## config.mk

```make
export PLATFORM = asap7
export DESIGN_NAME = boot_rst_ctrl
export DESIGN_NICKNAME = d
export VERILOG_FILES = /design/src/rtl/utils_pkg.sv /design/src/rtl/rst_pulse_gen.sv /design/src/rtl/boot_rst_ctrl.sv
export SDC_FILE = /design/constraint.sdc
export NUM_CORES = 1
export LEC_CHECK = 0
export BUFFER_PORTS_ARGS = -buffer_cell BUFx2_ASAP7_75t_R
export CORE_MARGIN = 1
export CORE_UTILIZATION = 45
export CORNER = TC
export CTS_BUF_LIST = BUFx4_ASAP7_75t_R BUFx8_ASAP7_75t_R BUFx16f_ASAP7_75t_R
export DETAILED_ROUTE_END_ITERATION = 16
export HOLD_SLACK_MARGIN = 2.0
export PLACE_DENSITY = 0.7
export SETUP_SLACK_MARGIN = 20.0
export SLEW_MARGIN = 20
export SYNTH_ARGS = -nofsm -noshare
export SYNTH_HDL_FRONTEND = slang
export SYNTH_SLANG_ARGS = --single-unit
```

## constraint.sdc

```tcl
# times in ps, capacitances in fF
create_clock -name clk -period 590 [get_ports clk]
set_clock_uncertainty 15 [all_clocks]
set_input_delay 118 -clock clk [delete_from_list [all_inputs] [get_ports clk]]
set_output_delay 118 -clock clk [all_outputs]
set_load 3 [all_outputs]
```

## src/rtl/utils_pkg.sv

```systemverilog
// Shared AXI4 slave channel bundles, response codes and the boot/reset controller register map.
package utils_pkg;

  typedef struct packed {
    logic [3:0]  awid;
    logic [31:0] awaddr;
    logic [7:0]  awlen;
    logic [2:0]  awsize;
    logic [1:0]  awburst;
    logic        awvalid;
    logic [31:0] wdata;
    logic [3:0]  wstrb;
    logic        wlast;
    logic        wvalid;
    logic        bready;
    logic [3:0]  arid;
    logic [31:0] araddr;
    logic [7:0]  arlen;
    logic [2:0]  arsize;
    logic [1:0]  arburst;
    logic        arvalid;
    logic        rready;
  } s_axi_mosi_t;

  typedef struct packed {
    logic        awready;
    logic        wready;
    logic [3:0]  bid;
    logic [1:0]  bresp;
    logic        bvalid;
    logic        arready;
    logic [3:0]  rid;
    logic [31:0] rdata;
    logic [1:0]  rresp;
    logic        rlast;
    logic        rvalid;
  } s_axi_miso_t;

  localparam logic [1:0]  AXI_OKAY       = 2'b00;
  localparam logic [1:0]  AXI_SLVERR     = 2'b10;
  localparam logic [15:0] BOOT_ADDR_BASE = 16'h0000;
  localparam logic [15:0] CTRL_OFF       = 16'h0100;
  localparam logic [15:0] PULSE_OFF      = 16'h0104;

  typedef enum logic [1:0] {WR_IDLE, WR_HOLD, WR_RESP} wr_state_e;
  typedef enum logic       {RD_IDLE, RD_RESP} rd_state_e;
  typedef enum logic [1:0] {REG_BOOT, REG_CTRL, REG_PULSE, REG_ERR} reg_kind_e;

  // word is the 32-bit word offset (byte address bits [15:2])
  function automatic reg_kind_e decode_reg(logic [13:0] word, int n_cores);
    if (int'(word - BOOT_ADDR_BASE[15:2]) < n_cores) return REG_BOOT;
    if (word == CTRL_OFF[15:2])  return REG_CTRL;
    if (word == PULSE_OFF[15:2]) return REG_PULSE;
    return REG_ERR;
  endfunction

  function automatic logic [31:0] strb_mask(logic [3:0] strb);
    logic [31:0] m;
    for (int b = 0; b < 4; b++) m[8*b +: 8] = {8{strb[b]}};
    return m;
  endfunction

endpackage

```

## src/rtl/rst_pulse_gen.sv

```systemverilog
// Per-core reset generator: holds rst_n_o low for PULSE_CYCLES cycles after start_i, else follows release_i.
// release_i and start_i are next-state values so the output reacts the cycle after the register commit.
module rst_pulse_gen #(
  parameter int   PULSE_CYCLES    = 16,
  parameter logic RST_RELEASE_DEF = 1'b0
) (
  input  logic clk,
  input  logic rst,
  input  logic start_i,
  input  logic release_i,
  output logic busy_o,
  output logic rst_n_o
);

  localparam int CW = $clog2(PULSE_CYCLES + 1);

  logic [CW-1:0] cnt_q, cnt_d;
  logic          rst_n_q, rst_n_d;

  always_comb begin
    cnt_d = cnt_q;
    if (start_i)            cnt_d = CW'(PULSE_CYCLES);
    else if (cnt_q != '0)   cnt_d = cnt_q - CW'(1);
    rst_n_d = release_i && (cnt_d == '0);
  end

  always_ff @(posedge clk or negedge rst) begin
    if (!rst) begin
      cnt_q   <= '0;
      rst_n_q <= RST_RELEASE_DEF;
    end else begin
      cnt_q   <= cnt_d;
      rst_n_q <= rst_n_d;
    end
  end

  assign busy_o  = (cnt_q != '0);
  assign rst_n_o = rst_n_q;

endmodule

```

## src/rtl/boot_rst_ctrl.sv

```systemverilog
// AXI4-lite-style slave holding per-core boot addresses, reset release bits and timed reset pulses.
// Single-beat only: AW/W captured independently, one write outstanding, one read outstanding.
module boot_rst_ctrl
  import utils_pkg::*;
#(
  parameter int          N_CORES         = 2,
  parameter logic [31:0] DEF_BOOT_ADDR   = 32'h8000_0000,
  parameter logic        RST_RELEASE_DEF = 1'b0,
  parameter int          PULSE_CYCLES    = 16
) (
  input  logic                      clk,
  input  logic                      rst,
  input  s_axi_mosi_t               axi_mosi,
  output s_axi_miso_t               axi_miso,
  output logic [N_CORES-1:0][31:0]  rst_addr_o,
  output logic [N_CORES-1:0]        core_rst_n_o
);

  wr_state_e wr_state_q, wr_state_d;
  rd_state_e rd_state_q, rd_state_d;

  logic        aw_held_q, aw_held_d, w_held_q, w_held_d;
  logic [13:0] awword_q, awword_d;
  logic [3:0]  awid_q, awid_d;
  logic [31:0] wdata_q, wdata_d;
  logic [3:0]  wstrb_q, wstrb_d;
  logic [3:0]  bid_q, bid_d, rid_q, rid_d;
  logic [1:0]  bresp_q, bresp_d, rresp_q, rresp_d;
  logic [31:0] rdata_q, rdata_d;

  logic [N_CORES-1:0][31:0] boot_q, boot_d;
  logic [N_CORES-1:0]       ctrl_q, ctrl_d, pulse_start, busy;

  logic        aw_rdy, w_rdy, aw_fire, w_fire, commit;
  logic [13:0] wr_word;
  logic [31:0] wr_data, wr_mask;
  logic [3:0]  wr_strb, wr_id;
  reg_kind_e   wr_kind, rd_kind;

  logic unused_axi;
  assign unused_axi = ^{axi_mosi.awaddr[31:16], axi_mosi.awaddr[1:0], axi_mosi.awlen,
                        axi_mosi.awsize, axi_mosi.awburst, axi_mosi.wlast,
                        axi_mosi.araddr[31:16], axi_mosi.araddr[1:0], axi_mosi.arlen,
                        axi_mosi.arsize, axi_mosi.arburst};

  // A beat that handshakes this cycle merges with a held partner so the commit needs no extra cycle.
  always_comb begin
    aw_rdy  = !aw_held_q && (wr_state_q != WR_RESP);
    w_rdy   = !w_held_q && (wr_state_q != WR_RESP);
    aw_fire = axi_mosi.awvalid && aw_rdy;
    w_fire  = axi_mosi.wvalid && w_rdy;
    wr_word = aw_held_q ? awword_q : axi_mosi.awaddr[15:2];
    wr_id   = aw_held_q ? awid_q   : axi_mosi.awid;
    wr_data = w_held_q  ? wdata_q  : axi_mosi.wdata;
    wr_strb = w_held_q  ? wstrb_q  : axi_mosi.wstrb;
    wr_kind = decode_reg(wr_word, N_CORES);
    commit  = (aw_held_q || aw_fire) && (w_held_q || w_fire);
  end

  always_comb begin
    wr_state_d = wr_state_q;
    aw_held_d  = aw_held_q;
    w_held_d   = w_held_q;
    awword_d   = awword_q;
    awid_d     = awid_q;
    wdata_d    = wdata_q;
    wstrb_d    = wstrb_q;
    bid_d      = bid_q;
    bresp_d    = bresp_q;
    case (wr_state_q)
      WR_IDLE, WR_HOLD: begin
        if (commit) begin
          wr_state_d = WR_RESP;
          aw_held_d  = 1'b0;
          w_held_d   = 1'b0;
          bid_d      = wr_id;
          bresp_d    = (wr_kind == REG_ERR) ? AXI_SLVERR : AXI_OKAY;
        end else begin
          if (aw_fire) begin
            aw_held_d = 1'b1;
            awword_d  = axi_mosi.awaddr[15:2];
            awid_d    = axi_mosi.awid;
          end
          if (w_fire) begin
            w_held_d = 1'b1;
            wdata_d  = axi_mosi.wdata;
            wstrb_d  = axi_mosi.wstrb;
          end
          wr_state_d = (aw_held_d || w_held_d) ? WR_HOLD : WR_IDLE;
        end
      end
      WR_RESP: if (axi_mosi.bready) wr_state_d = WR_IDLE;
      default: wr_state_d = WR_IDLE;
    endcase
  end

  always_comb begin
    boot_d      = boot_q;
    ctrl_d      = ctrl_q;
    pulse_start = '0;
    wr_mask     = strb_mask(wr_strb);
    if (commit) begin
      case (wr_kind)
        REG_BOOT: begin
          for (int i = 0; i < N_CORES; i++)
            if (wr_word == 14'(i)) boot_d[i] = (boot_q[i] & ~wr_mask) | (wr_data & wr_mask);
        end
        REG_CTRL:  ctrl_d = (ctrl_q & ~wr_mask[N_CORES-1:0]) | (wr_data[N_CORES-1:0] & wr_mask[N_CORES-1:0]);
        REG_PULSE: pulse_start = wr_data[N_CORES-1:0] & wr_mask[N_CORES-1:0];
        default: ;
      endcase
    end
  end

  // Read data is sampled from the current registers, so a same-cycle commit is not visible.
  always_comb begin
    rd_state_d = rd_state_q;
    rid_d      = rid_q;
    rdata_d    = rdata_q;
    rresp_d    = rresp_q;
    rd_kind    = decode_reg(axi_mosi.araddr[15:2], N_CORES);
    case (rd_state_q)
      RD_IDLE: begin
        if (axi_mosi.arvalid) begin
          rd_state_d = RD_RESP;
          rid_d      = axi_mosi.arid;
          rdata_d    = '0;
          rresp_d    = AXI_OKAY;
          case (rd_kind)
            REG_BOOT: begin
              for (int i = 0; i < N_CORES; i++)
                if (axi_mosi.araddr[15:2] == 14'(i)) rdata_d = boot_q[i];
            end
            REG_CTRL:  rdata_d = 32'(ctrl_q);
            REG_PULSE: rdata_d = 32'(busy);
            default:   rresp_d = AXI_SLVERR;
          endcase
        end
      end
      RD_RESP: if (axi_mosi.rready) rd_state_d = RD_IDLE;
      default: rd_state_d = RD_IDLE;
    endcase
  end

  always_ff @(posedge clk or negedge rst) begin
    if (!rst) begin
      wr_state_q <= WR_IDLE;
      rd_state_q <= RD_IDLE;
      aw_held_q  <= 1'b0;
      w_held_q   <= 1'b0;
      awword_q   <= '0;
      awid_q     <= '0;
      wdata_q    <= '0;
      wstrb_q    <= '0;
      bid_q      <= '0;
      bresp_q    <= AXI_OKAY;
      rid_q      <= '0;
      rdata_q    <= '0;
      rresp_q    <= AXI_OKAY;
      boot_q     <= {N_CORES{DEF_BOOT_ADDR}};
      ctrl_q     <= {N_CORES{RST_RELEASE_DEF}};
    end else begin
      wr_state_q <= wr_state_d;
      rd_state_q <= rd_state_d;
      aw_held_q  <= aw_held_d;
      w_held_q   <= w_held_d;
      awword_q   <= awword_d;
      awid_q     <= awid_d;
      wdata_q    <= wdata_d;
      wstrb_q    <= wstrb_d;
      bid_q      <= bid_d;
      bresp_q    <= bresp_d;
      rid_q      <= rid_d;
      rdata_q    <= rdata_d;
      rresp_q    <= rresp_d;
      boot_q     <= boot_d;
      ctrl_q     <= ctrl_d;
    end
  end

  for (genvar g = 0; g < N_CORES; g++) begin : g_core
    rst_pulse_gen #(
      .PULSE_CYCLES    (PULSE_CYCLES),
      .RST_RELEASE_DEF (RST_RELEASE_DEF)
    ) u_pulse (
      .clk       (clk),
      .rst       (rst),
      .start_i   (pulse_start[g]),
      .release_i (ctrl_d[g]),
      .busy_o    (busy[g]),
      .rst_n_o   (core_rst_n_o[g])
    );
  end

  always_comb begin
    axi_miso         = '0;
    axi_miso.awready = aw_rdy;
    axi_miso.wready  = w_rdy;
    axi_miso.bid     = bid_q;
    axi_miso.bresp   = bresp_q;
    axi_miso.bvalid  = (wr_state_q == WR_RESP);
    axi_miso.arready = (rd_state_q == RD_IDLE);
    axi_miso.rid     = rid_q;
    axi_miso.rdata   = rdata_q;
    axi_miso.rresp   = rresp_q;
    axi_miso.rlast   = (rd_state_q == RD_RESP);
    axi_miso.rvalid  = (rd_state_q == RD_RESP);
  end

  assign rst_addr_o = boot_q;

endmodule
```

Word-level counts from Yosys, hierarchy flattened --
Index checks and enable logic that the tools add are counted.
Cells by class: add/subtract/negate cells 2, order comparisons 2, equality and inequality tests 15, multiplexer cells 56, bitwise logic cells 12, reduce and logical (&&, ||, !) cells 29
Operators by type and width (number):
- bitwise AND 32 bit | 3
- 2-to-1 mux 32 bit | 3
- case mux 32 bit (3 select lines) | 1
- bitwise OR 32 bit | 2
- == test 14 x 7 -> 1 bit (second input constant) | 4
- 2-to-1 mux 2 bit | 20
- inverter 32 bit | 1
- == test 14 x 1 -> 1 bit (second input constant) | 2
- logical NOT 14 bit | 2
- < comparator 14 x 2 -> 1 bit (second input constant) | 2
- 2-to-1 mux 1 bit | 23
- 2-to-1 mux 5 bit | 4
- 2-to-1 mux 14 bit | 1
- AND reduction 3 bit | 4
- logical NOT 5 bit | 2
- nonzero test 5 bit | 2
- subtractor 5 x 1 -> 5 bit (second input constant) | 2
- == test 2 bit (second input constant) | 4
- 2-to-1 mux 4 bit | 2
- logical AND 1 bit | 7
- == test 2 x 1 -> 1 bit (second input constant) | 3
- logical NOT 2 bit | 3
- bitwise AND 2 bit | 2
- inequality test 2 bit (second input constant) | 2
- 10 further kinds | 15
Storage, ports and cells: register bits after elaboration 181, input bits 142, output and inout port bits 116, logic and storage cells 136

Logic depth before layout (Yosys ltp) --
Gate-level depths: netlist (run 1).
depth after elaboration 15, mapped depth 10, mapped depth without buffers 6

Cells and area by module --
From an unflattened synthesis (run 1), not the netlist that was laid out.
Second synthesis, totals: cells, all modules 946, area total of the unflattened synthesis 138.000 µm²
By module, submodules not included:
- boot_rst_ctrl | times used 1, cells each 894, area an instance 129.660 µm², seq. area each 63.306 µm²
- rst_pulse_gen | times used 2, cells each 26, area an instance 4.170 µm², seq. area each 2.274 µm²

Worst setup path after synthesis (run 1) --
No wires, ideal clock.
kind input port to flip-flop, start point input port axi_mosi[116] (netlist name), end point register boot_q (netlist bit rst_addr_o[46]), library setup time 18.8 ps, data arrival time 361.4 ps, required time 556.2 ps, setup slack 194.8 ps, stages on the path 9, buffers on the path 3, cells stage by stage OR4x1 -> OR4x1 -> OA21x2 -> BUFx6f -> OR5x1 -> BUFx6f -> BUFx12f -> NAND2x1 -> OA21x2
On the way: word-level cells in the longest chain between the ends 10, elaborated cells on any way between the ends 18, those cells by class 1 x order compare; 3 x eq/ne; 12 x mux; 2 x reduce/logical
RTL lines:
- start: declaration | line boot_rst_ctrl.sv:13 | input s_axi_mosi_t axi_mosi,
- 2-to-1 mux 14 bit (*) | line boot_rst_ctrl.sv:52 | wr_word = aw_held_q ? awword_q : axi_mosi.awaddr[15:2];
- == test 14 x 7 -> 1 bit | line utils_pkg.sv:53 | if (word == PULSE_OFF[15:2]) return REG_PULSE;
- 2-to-1 mux 1 bit (2 in a row) | line utils_pkg.sv:53
- 2-to-1 mux 1 bit | line utils_pkg.sv:52 | if (word == CTRL_OFF[15:2]) return REG_CTRL;
- 2-to-1 mux 2 bit | line utils_pkg.sv:54 | return REG_ERR;
- 2-to-1 mux 2 bit | line utils_pkg.sv:53
- 2-to-1 mux 2 bit | line utils_pkg.sv:52
- logical NOT 2 bit | line boot_rst_ctrl.sv:103 | case (wr_kind)
- AND reduction 3 bit (no source line) (*)
- end signal: assignment | line boot_rst_ctrl.sv:160 | boot_q <= {N_CORES{DEF_BOOT_ADDR}};
- end signal: assignment | line boot_rst_ctrl.sv:176 | boot_q <= boot_d;
- end: declaration | line boot_rst_ctrl.sv:31 | logic [N_CORES-1:0][31:0] boot_q, boot_d;
Every way passes the cells marked *; elsewhere a longest branch is shown, timed or not. The select of a mux whose other input is x is not followed. A chain may end at the register's enable or synchronous reset.

==> impl_metrics.env, run 1 <==
export IMPL_status="complete, no violations"
export IMPL_cp_depth=3
export IMPL_power_frac_comb_pct=32.8
export IMPL_die_width_um=19.1
export IMPL_synth_most_common_cell="DFFASRHQNx1"
export IMPL_p_leak_nw=119
export IMPL_pwr_share_seq_pct=36.9
export IMPL_setup_viol=0
export IMPL_stdcell_area_sq_um=161
export IMPL_drive_gt1_share_pct=29.0
export IMPL_synth_async_reset_ratio_pct=100
export IMPL_dp_hpwl_mm=2.01
export IMPL_vias=9368
export IMPL_numPortBuffers=192
export IMPL_slew_violations=0
export IMPL_cp_num_buf_inv=2
export IMPL_r2r_setup_slack_ps=165
export IMPL_drv_cap=0
export IMPL_grt_total_usage_pct=9.37
export IMPL_crit_reg2reg_launch="aw_held_q"
export IMPL_utilization_pct=56.6
export IMPL_cts_tree="done"
export IMPL_fin_nets=1408
export IMPL_drtAntennaViolNets=0
export IMPL_fillerInstances=1571
export IMPL_worstPathArrival_ps=332
export IMPL_cp_max_fo=39
export IMPL_syn_area_sq_um=131
export IMPL_reg2reg_depth=6
export IMPL_cts_buffers=17
export IMPL_timing_hold_ws_ps=12.2
export IMPL_grt_pass1_vias=8434
export IMPL_place_area_sq_um=153
export IMPL_critPathLaunch="w_held_q"
export IMPL_peakVddDrop_uv=3110
export IMPL_netlist_top_cells_count="DFFASRHQNx1, NAND2x1, INVx1"
export IMPL_path_class="reg2out"
export IMPL_clockBufferDepth=2
export IMPL_netlist_top_cell_by_area="DFFASRHQNx1"
export IMPL_post_route_period_util_pct=78.8
export IMPL_ys_flop_type="DFFASRHQNx1"
export IMPL_grt_overflow=0
export IMPL_syn_avg_cell_area_sq_um=0.143
export IMPL_switching_share_pct=36.1
export IMPL_rsz0062_at_grt="no"
export IMPL_n_antenna_cell=0
export IMPL_synth_seq_cells=179
export IMPL_total_power_mw=1.23
export IMPL_worst_pin_slew_ps=233
export IMPL_cts_sinks=179
export IMPL_intPower_mw=0.787
export IMPL_dieArea_sq_um=364
export IMPL_yosysTopAreaCellShare_pct=51.7
export IMPL_maxSlewHeadroom_pct=27.2
export IMPL_start_kind="flop"
export IMPL_fmax_mhz=2150
export IMPL_drt_initial_drc_count=244
export IMPL_start_util_pct=46.1
export IMPL_wl_per_cell_um=2.01
export IMPL_core_area_sq_um=285
export IMPL_clk_latency_ps=109
export IMPL_seq_area_frac_synth_pct=51.7
export IMPL_slowest_delay_ps=109
export IMPL_cp_required_ps=457
export IMPL_grt_pass1_wl_mm=4.35
export IMPL_cp_endpoint="axi_miso[48]"
export IMPL_via_per_inst=6.68
export IMPL_crit_path_end_kind="output port"
export IMPL_rr_endpoint="rst_addr_o[15]"
export IMPL_path_cells="BUFx6f, AND2x2, BUFx2"
export IMPL_yosysWarnings=1
export IMPL_routed_wl_mm=2.81
export IMPL_dp_slack_ps=123
export IMPL_fin_tns_setup_ps=0
export IMPL_place_inst=1367
export IMPL_cts_root_buf="BUFx4"
export IMPL_gp_congestion=0.553
export IMPL_htree_levels=4
export IMPL_io_pin_count=258
export IMPL_synthDistinctLibCells=38
export IMPL_rows=62
export IMPL_clkPwrFrac_pct=30.3
export IMPL_grt_start_max_net_pins=116
export IMPL_stdcell_count=1402
export IMPL_min_period_ps=465
export IMPL_p_sw_mw=0.444
export IMPL_setup_ws_ps=125
export IMPL_drc=0
export IMPL_clk_pin_slew_ps=16
export IMPL_first_pass_iters=3
export IMPL_crit_slowest_cell="DFFASRHQNx1"
export IMPL_syn_instance_count=920
export IMPL_power_density_nw_per_um2=7640
export IMPL_hold_path_class="in2async"
export IMPL_area_growth_pct=22.7
export IMPL_cp_top_family="flip-flops"
export IMPL_dieHeight_um=19.1
export IMPL_hold_viol_final=0
export IMPL_synth_area_top_cells="DFFASRHQNx1, NAND2x1, OA21x2, AO21x1, NOR2x1"
[what timing repair did]
item / 4_1_cts / 5_1_grt
resized for setup: 0 / 0
endpoints found under the setup margin: 0 / 0
endpoints found under the hold margin: 1 / 20
hold buffers: 1 / 1
setup buffers: 0 / 0
[final cells by class]
cell class,count,area (sq um),share of cell area [%]
inverters,133,5.89,3.65
tie cells,181,7.92,4.91
repair buffers,205,16.0,9.94
clock buffers,19,5.51,3.42
multi-input cells,549,52.3,32.5
well taps,124,3.62,2.24
clock inverters,12,2.03,1.26
flip-flops and latches,179,67.9,42.1
[cells by family after synthesis]
family / share of synthesized area (%)
simple gates: 21.7
compound gates: 17.6
buf+inv: 8.42
flops: 51.7
xor+xnor: 0.488
other cells: 0.0666
[how the worst min path moves through the flow]
stage | cells past startpoint | endpoint | slack, ps
floorplan | 1 | bid_q[0] | 41
detailed placement | 1 | bid_q[0] | 43
global placement | 1 | bid_q[3] | 43
global route | 2 | rst_addr_o[47] | 8
CTS | 2 | awword_q[11] | 13
finish | 2 | rst_addr_o[48] | 12
[layout by cell type (no fill, tap or decap), types with 5 or more instances in the layout]
| master | count |
|---|---|
| DFFASRHQNx1 | 179 |
| OR5x1 | 7 |
| OR3x1 | 11 |
| AND2x2 | 19 |
| NAND2x1 | 156 |
| BUFx3 | 6 |
| OA211x2 | 8 |
| AO32x1 | 30 |
| NOR2x1 | 77 |
| INVx1 | 130 |
| AOI21x1 | 7 |
| AO21x1 | 93 |
| OR4x1 | 7 |
| BUFx2 | 193 |
| OA21x2 | 83 |
| AND3x2 | 5 |
| AND3x1 | 10 |
| BUFx16f | 16 |
| TIEHIx1 | 179 |
[layer usage]
layer  global-route usage, %  share of wire (%)  wire [um]
M7                         0                  0          0
M5                      3.20                4.3        121
M6                         0                  0          0
M2                      22.4                 39       1110
M3                      17.4                 46       1290
M4                      3.46                 11        297
[flip-flops by register name (all words and copies together), names as in the netlist]
register                cells
bresp_q                     1
wstrb_q                     4
rd_state_q                  1
rid_q                       4
ctrl_q                      2
rresp_q                     1
wr_state_q                  2
w_held_q                    1
g_core.u_pulse.cnt_q       10
bid_q                       4
rdata_q                    32
awword_q                   14
wdata_q                    32
awid_q                      4
g_core.u_pulse.rst_n_o      2
aw_held_q                   1
rst_addr_o                 64
[power groups by stage]
stage	Sequential (mW)	Clock [mW]	Combinational, mW
6_report	0.454	0.372	0.404
2_1_floorplan	0.446	0	0.359
4_1_cts	0.455	0.376	0.403
5_1_grt	0.459	0.389	0.426
3_5_place_dp	0.461	0	0.401
3_3_place_gp	0.460	0	0.397
[worst register-to-register path, stage delays in order (launching register included)]
cell and delay, ps:
DFFASRHQNx1 90, INVx3 25, OR4x1 43, AO22x1 56
OR5x1 112, NAND2x1 37, OA21x2 26
Note: power is estimated with default switching activity, not from simulation.
==> inputs of run 2 (changes only) <==
- ABC_AREA: default -> 1
- PLACE_DENSITY: 0.7 -> 0.72
- clock period: 590 -> 395 ps (I/O delays scaled with it)
==> impl_metrics.env, run 2 <==
export IMPL_synth_seq_cells=179
export IMPL_cts_tree="done"
export IMPL_drtAntennaViolNets=0
export IMPL_gp_congestion=0.561
export IMPL_setup_viol=0
export IMPL_yosysTopAreaCellShare_pct=48.4
export IMPL_place_area_sq_um=163
export IMPL_drive_gt1_share_pct=33.6
export IMPL_intPower_mw=1.30
export IMPL_clk_pin_slew_ps=18
export IMPL_htree_levels=4
export IMPL_clockBufferDepth=2
export IMPL_path_class="reg2reg"
export IMPL_power_frac_comb_pct=37.8
export IMPL_rows=65
export IMPL_crit_reg2reg_launch="wr_state_q[1]"
export IMPL_maxSlewHeadroom_pct=47.9
export IMPL_syn_instance_count=992
export IMPL_grt_total_usage_pct=9.79
export IMPL_slowest_delay_ps=73
export IMPL_pwr_share_seq_pct=35.2
export IMPL_place_inst=1462
export IMPL_rsz0062_at_grt="yes"
export IMPL_fin_nets=1648
export IMPL_switching_share_pct=37.6
export IMPL_timing_hold_ws_ps=9.33
export IMPL_syn_area_sq_um=140
export IMPL_wl_per_cell_um=1.89
export IMPL_seq_area_frac_synth_pct=48.4
export IMPL_cts_sinks=179
export IMPL_synth_area_top_cells="DFFASRHQNx1, NAND2x1, AO21x1, NOR2x1, INVx1"
export IMPL_largest_register_ffs=64
export IMPL_start_kind="flop"
export IMPL_fin_tns_setup_ps=0
export IMPL_r2r_setup_slack_ps=20
export IMPL_route_m3_wl_mm=1.57
export IMPL_drc=0
export IMPL_fillerInstances=1654
export IMPL_clk_latency_ps=110
export IMPL_area_growth_pct=30.6
export IMPL_hold_path_class="in2reg"
export IMPL_route_m4_wl_um=335
export IMPL_via_per_inst=6.37
export IMPL_worstPathArrival_ps=458
export IMPL_worst_pin_slew_ps=167
export IMPL_cp_required_ps=479
export IMPL_critPathLaunch="wr_state_q[1]"
export IMPL_clkPwrFrac_pct=27.0
export IMPL_cts_root_buf="BUFx4"
export IMPL_crit_slowest_cell="DFFASRHQNx1"
export IMPL_path_cells="INVx2, NAND2x2, AO21x2, INVx1, AND4x1, BUFx6f, NOR2x1, AO21x1"
export IMPL_cts_buffers=17
export IMPL_dp_hpwl_mm=2.14
export IMPL_status="complete, no violations"
export IMPL_routed_wl_mm=3.11
export IMPL_n_antenna_cell=0
export IMPL_hold_viol_final=0
export IMPL_dieHeight_um=19.7
export IMPL_stdcell_count=1649
export IMPL_grt_pass1_wl_mm=4.88
export IMPL_drt_initial_drc_count=276
export IMPL_slew_violations=0
export IMPL_wl_m2_mm=1.10
export IMPL_start_util_pct=45.4
export IMPL_netlist_top_cell_by_area="DFFASRHQNx1"
export IMPL_die_width_um=19.7
export IMPL_vias=10504
export IMPL_hp_start="axi_mosi[1]"
export IMPL_dieArea_sq_um=386
export IMPL_grt_start_max_net_pins=64
export IMPL_min_period_ps=375
export IMPL_rr_endpoint="wdata_q[23]"
export IMPL_core_area_sq_um=309
export IMPL_hold_depth=4
export IMPL_synthDistinctLibCells=36
export IMPL_io_pin_count=258
export IMPL_syn_avg_cell_area_sq_um=0.141
export IMPL_holdPathEnd="rid_q[0]"
export IMPL_numPortBuffers=192
export IMPL_crit_path_end_kind="flop"
export IMPL_first_pass_iters=3
export IMPL_reg2reg_depth=8
export IMPL_p_sw_mw=0.784
export IMPL_ys_flop_type="DFFASRHQNx1"
export IMPL_power_density_nw_per_um2=11400
export IMPL_post_route_period_util_pct=94.8
export IMPL_p_leak_nw=140
export IMPL_layout_commonest_cell="BUFx2"
export IMPL_peakVddDrop_uv=6170
export IMPL_yosysWarnings=1
export IMPL_stdcell_area_sq_um=183
export IMPL_utilization_pct=59.3
export IMPL_netlist_top_cells_count="DFFASRHQNx1, INVx1, NAND2x1"
export IMPL_synth_most_common_cell="DFFASRHQNx1"
export IMPL_grt_overflow=0
export IMPL_drv_cap=0
export IMPL_synth_async_reset_ratio_pct=100
export IMPL_layout_common_cells="BUFx2, DFFASRHQNx1, TIEHIx1"
export IMPL_cp_max_fo=58
export IMPL_fmax_mhz=2670
export IMPL_grt_pass1_vias=9955
[run 2: changes by cell type in the layout (fill, tap and decap cells not counted), moves of 23 or more]
| cell | previous run | this run |
|---|---|---|
| BUFx2 | 193 | 317 |
| OAI21x1 | 4 | 44 |
| BUFx3 | 6 | 37 |
| AO32x1 | 30 | 1 |
| AOI22x1 | 3 | 31 |
| OA21x2 | 83 | 55 |
| NAND2x1 | 156 | 132 |
| NOR2x1 | 77 | 100 |
[run 2: power groups by stage]
stage / combinational [mW] / clock, mW / sequential (mW)
6_report: 0.788 / 0.564 / 0.734
5_1_grt: 0.828 / 0.588 / 0.742
4_1_cts: 0.784 / 0.570 / 0.734
3_5_place_dp: 0.756 / 0 / 0.744
3_3_place_gp: 0.747 / 0 / 0.742
2_1_floorplan: 0.637 / 0 / 0.734
[run 2: final cells by class]
| cell class | count | area, sq um | share of cell area (%) |
|---|---|---|---|
| Multi-Input combinational cell | 606 | 60.6 | 33.0 |
| Clock buffer | 18 | 5.34 | 2.91 |
| Tie cell | 181 | 7.92 | 4.32 |
| Sequential cell | 179 | 67.9 | 37.0 |
| Timing Repair Buffer | 368 | 28.4 | 15.5 |
| Clock inverter | 14 | 2.54 | 1.38 |
| Tap cell | 130 | 3.79 | 2.07 |
| Inverter | 153 | 6.84 | 3.73 |
[run 2: critical path, delay by kind of cell (launching register included)]
kind                   cells  cell delay, ps
AOI/OAI and AO/OA          2              68
buffers and inverters      3              76
DFF                        1              73
and+or+nand+nor            3              83
[run 2: routing by layer]
| metal | vias up | part of all wire, % | global-route usage (%) |
|---|---|---|---|
| M1 | 4012 | - | - |
| M2 | 5726 | 35 | 21.6 |
| M3 | 639 | 50 | 20.4 |
| M4 | 127 | 11 | 3.22 |
| M5 | 0 | 3.6 | 2.63 |
| M6 | 0 | 0 | 0 |
| M7 | - | 0 | 0 |
[run 2: cells by family (layout without fill, tap and decap cells)]
group,count (synthesis),after routing,share of synthesized area (%)
compound gates,262,262,19.8
xor+xnor,3,3,0.343
buf+inv,208,553,8.67
flops,179,179,48.4
other cells,2,181,0.0624
simple gates,338,341,22.7
[run 2: worst max path at each step]
stage	endpoint
detailed placement	rst_addr_o[2]
finish	wdata_q[23]
CTS	rst_addr_o[24]
floorplan	rst_addr_o[8]
global route	axi_miso[49]
global placement	rst_addr_o[5]
[run 2: metrics by stage]
step | setup WS (ps) | power (mW)
finish | 20.5 | 2.09
global placement | 25.5 | 1.49
global route | 13.8 | 2.16
detailed placement | 23.2 | 1.50
floorplan | 69.6 | 1.37
CTS | 20.5 | 2.09
[run 2: what timing repair did]
item	CTS	global route
pin swaps	1	4
setup buffers	4	21
hold buffers	127	0
setup endpoints to repair	4	58
endpoints found under the hold margin	161	0
cloned	0	3
==> inputs of run 3 (changes only) <==
- CORE_UTILIZATION: 45 -> 44
- HOLD_SLACK_MARGIN: 2.0 -> 10.0
- PLACE_DENSITY: 0.72 -> 0.71
- SETUP_SLACK_MARGIN: 20.0 -> default
==> impl_metrics.env, run 3 (same netlist as run 2, synthesis figures left out) <==
export IMPL_cts_buffers=17
export IMPL_p_leak_nw=135
export IMPL_dp_hpwl_mm=2.11
export IMPL_hold_viol_final=0
export IMPL_cts_root_buf="BUFx4"
export IMPL_cts_tree="done"
export IMPL_cp_required_ps=465
export IMPL_grt_pass1_vias=9769
export IMPL_worst_pin_slew_ps=151
export IMPL_hold_path_class="in2reg"
export IMPL_io_pin_count=258
export IMPL_holdPathEnd="rst_addr_o[8]"
export IMPL_rsz0062_at_grt="yes"
export IMPL_grt_total_usage_pct=9.51
export IMPL_rows=65
export IMPL_min_period_ps=381
export IMPL_area_growth_pct=29.5
export IMPL_path_class="reg2reg"
export IMPL_fmax_mhz=2620
export IMPL_reg2reg_depth=10
export IMPL_drc=0
export IMPL_dieArea_sq_um=394
export IMPL_stdcell_count=1647
export IMPL_r2r_setup_slack_ps=14
export IMPL_maxSlewHeadroom_pct=52.8
export IMPL_core_area_sq_um=313
export IMPL_power_density_nw_per_um2=11500
export IMPL_layout_common_cells="BUFx2, DFFASRHQNx1, TIEHIx1"
export IMPL_cts_resized=0
export IMPL_drt_initial_drc_count=226
export IMPL_status="complete, no violations"
export IMPL_grt_overflow=0
export IMPL_htree_levels=4
export IMPL_fin_nets=1646
export IMPL_die_width_um=19.9
export IMPL_peakVddDrop_uv=6720
export IMPL_start_kind="flop"
export IMPL_drive_gt1_share_pct=33.6
export IMPL_largest_register_ffs=64
export IMPL_worstPathArrival_ps=451
export IMPL_cts_setup_buffers=0
export IMPL_cts_sinks=179
export IMPL_place_inst=1457
export IMPL_rr_endpoint="rst_addr_o[51]"
export IMPL_crit_path_end_kind="flop"
export IMPL_utilization_pct=58.1
export IMPL_n_antenna_cell=0
export IMPL_first_pass_iters=4
export IMPL_vias=10493
export IMPL_hp_start="axi_mosi[66]"
export IMPL_grt_start_max_net_pins=59
export IMPL_drtAntennaViolNets=0
export IMPL_clockBufferDepth=2
export IMPL_numPortBuffers=192
export IMPL_total_power_mw=2.09
export IMPL_slew_violations=0
export IMPL_drv_cap=0
export IMPL_layout_commonest_cell="BUFx2"
export IMPL_routed_wl_mm=3.03
export IMPL_dieHeight_um=19.9
export IMPL_via_per_inst=6.37
export IMPL_wl_per_cell_um=1.84
export IMPL_post_route_period_util_pct=96.5
export IMPL_clk_pin_slew_ps=16
export IMPL_crit_reg2reg_launch="aw_held_q"
export IMPL_gp_congestion=0.556
export IMPL_fillerInstances=1617
export IMPL_start_util_pct=44.8
export IMPL_clk_latency_ps=109
export IMPL_cp_max_fo=32
export IMPL_grt_pass1_wl_mm=4.79
export IMPL_setup_viol=0
export IMPL_hold_depth=5
## run 3: metrics by stage
| step | setup slack (ps) | setup TNS [ps] | area (sq um) | hold WS, ps |
|---|---|---|---|---|
| after floorplan | 69.6 | 0 | 148 | 37.3 |
| after global placement | 23.0 | 0 | 163 | 43.4 |
| after detailed placement | 18.6 | 0 | 163 | 43.5 |
| after CTS | 13.1 | 0 | 181 | 10.0 |
| after global routing | -0.317 | -0.317 | 182 | 10.2 |
| final | 14.0 | 0 | 182 | 12.8 |
## run 3: how the worst max path moves through the flow
stage / start / endpoint / slack, ps / cells past startpoint
after floorplan: aw_held_q / rst_addr_o[8] / 70 / 10
after global placement: aw_held_q / rst_addr_o[48] / 23 / 10
after detailed placement: aw_held_q / rst_addr_o[50] / 19 / 10
after CTS: aw_held_q / rst_addr_o[45] / 13 / 10
after global routing: aw_held_q / rst_addr_o[48] / -0.3 / 10
final: aw_held_q / rst_addr_o[51] / 14 / 10
## run 3: per-layer routing
| layer | track usage [%] | routed length (um) | up-vias |
|---|---|---|---|
| M5 | 3.31 | 137 | 0 |
| M2 | 21.3 | 1070 | 5713 |
| M4 | 2.75 | 331 | 131 |
| M3 | 19.3 | 1490 | 645 |
| M7 | 0 | 0 | - |
| M6 | 0 | 0 | 0 |
| M1 | - | - | 4004 |
## run 3: area by class of cell
cell class	count	area, sq um	area share (%)
Clock buffer	19	5.51	3.03
Clock inverter	13	1.65	0.907
Inverter	153	6.84	3.76
Multi-Input combinational cell	603	60.2	33.1
Sequential cell	179	67.9	37.4
Tap cell	130	3.79	2.09
Tie cell	181	7.92	4.36
Timing Repair Buffer	369	27.9	15.4
## run 3: worst max-delay path, cell delays in order (launching register included)
cell	delay, ps
DFFASRHQNx1	69
BUFx3	40
NOR2x1	17
NAND2x1	14
NAND2x2	16
INVx2	12
AOI21x1	28
AND2x2	32
NAND2x2	42
OR3x1	49
NAND2x1	13
## run 3: power breakdown
part	total (mW)	switching (mW)	leakage [nW]	internal [mW]
clock network	0.561	0.243	10.1	0.318
logic	0.799	0.436	93.4	0.362
registers	0.734	0.0946	31.3	0.640
## run 3: timing repair
action,CTS,global route
hold buffers,149,7
endpoints found under the hold margin,165,7
endpoints found under the setup margin,0,8
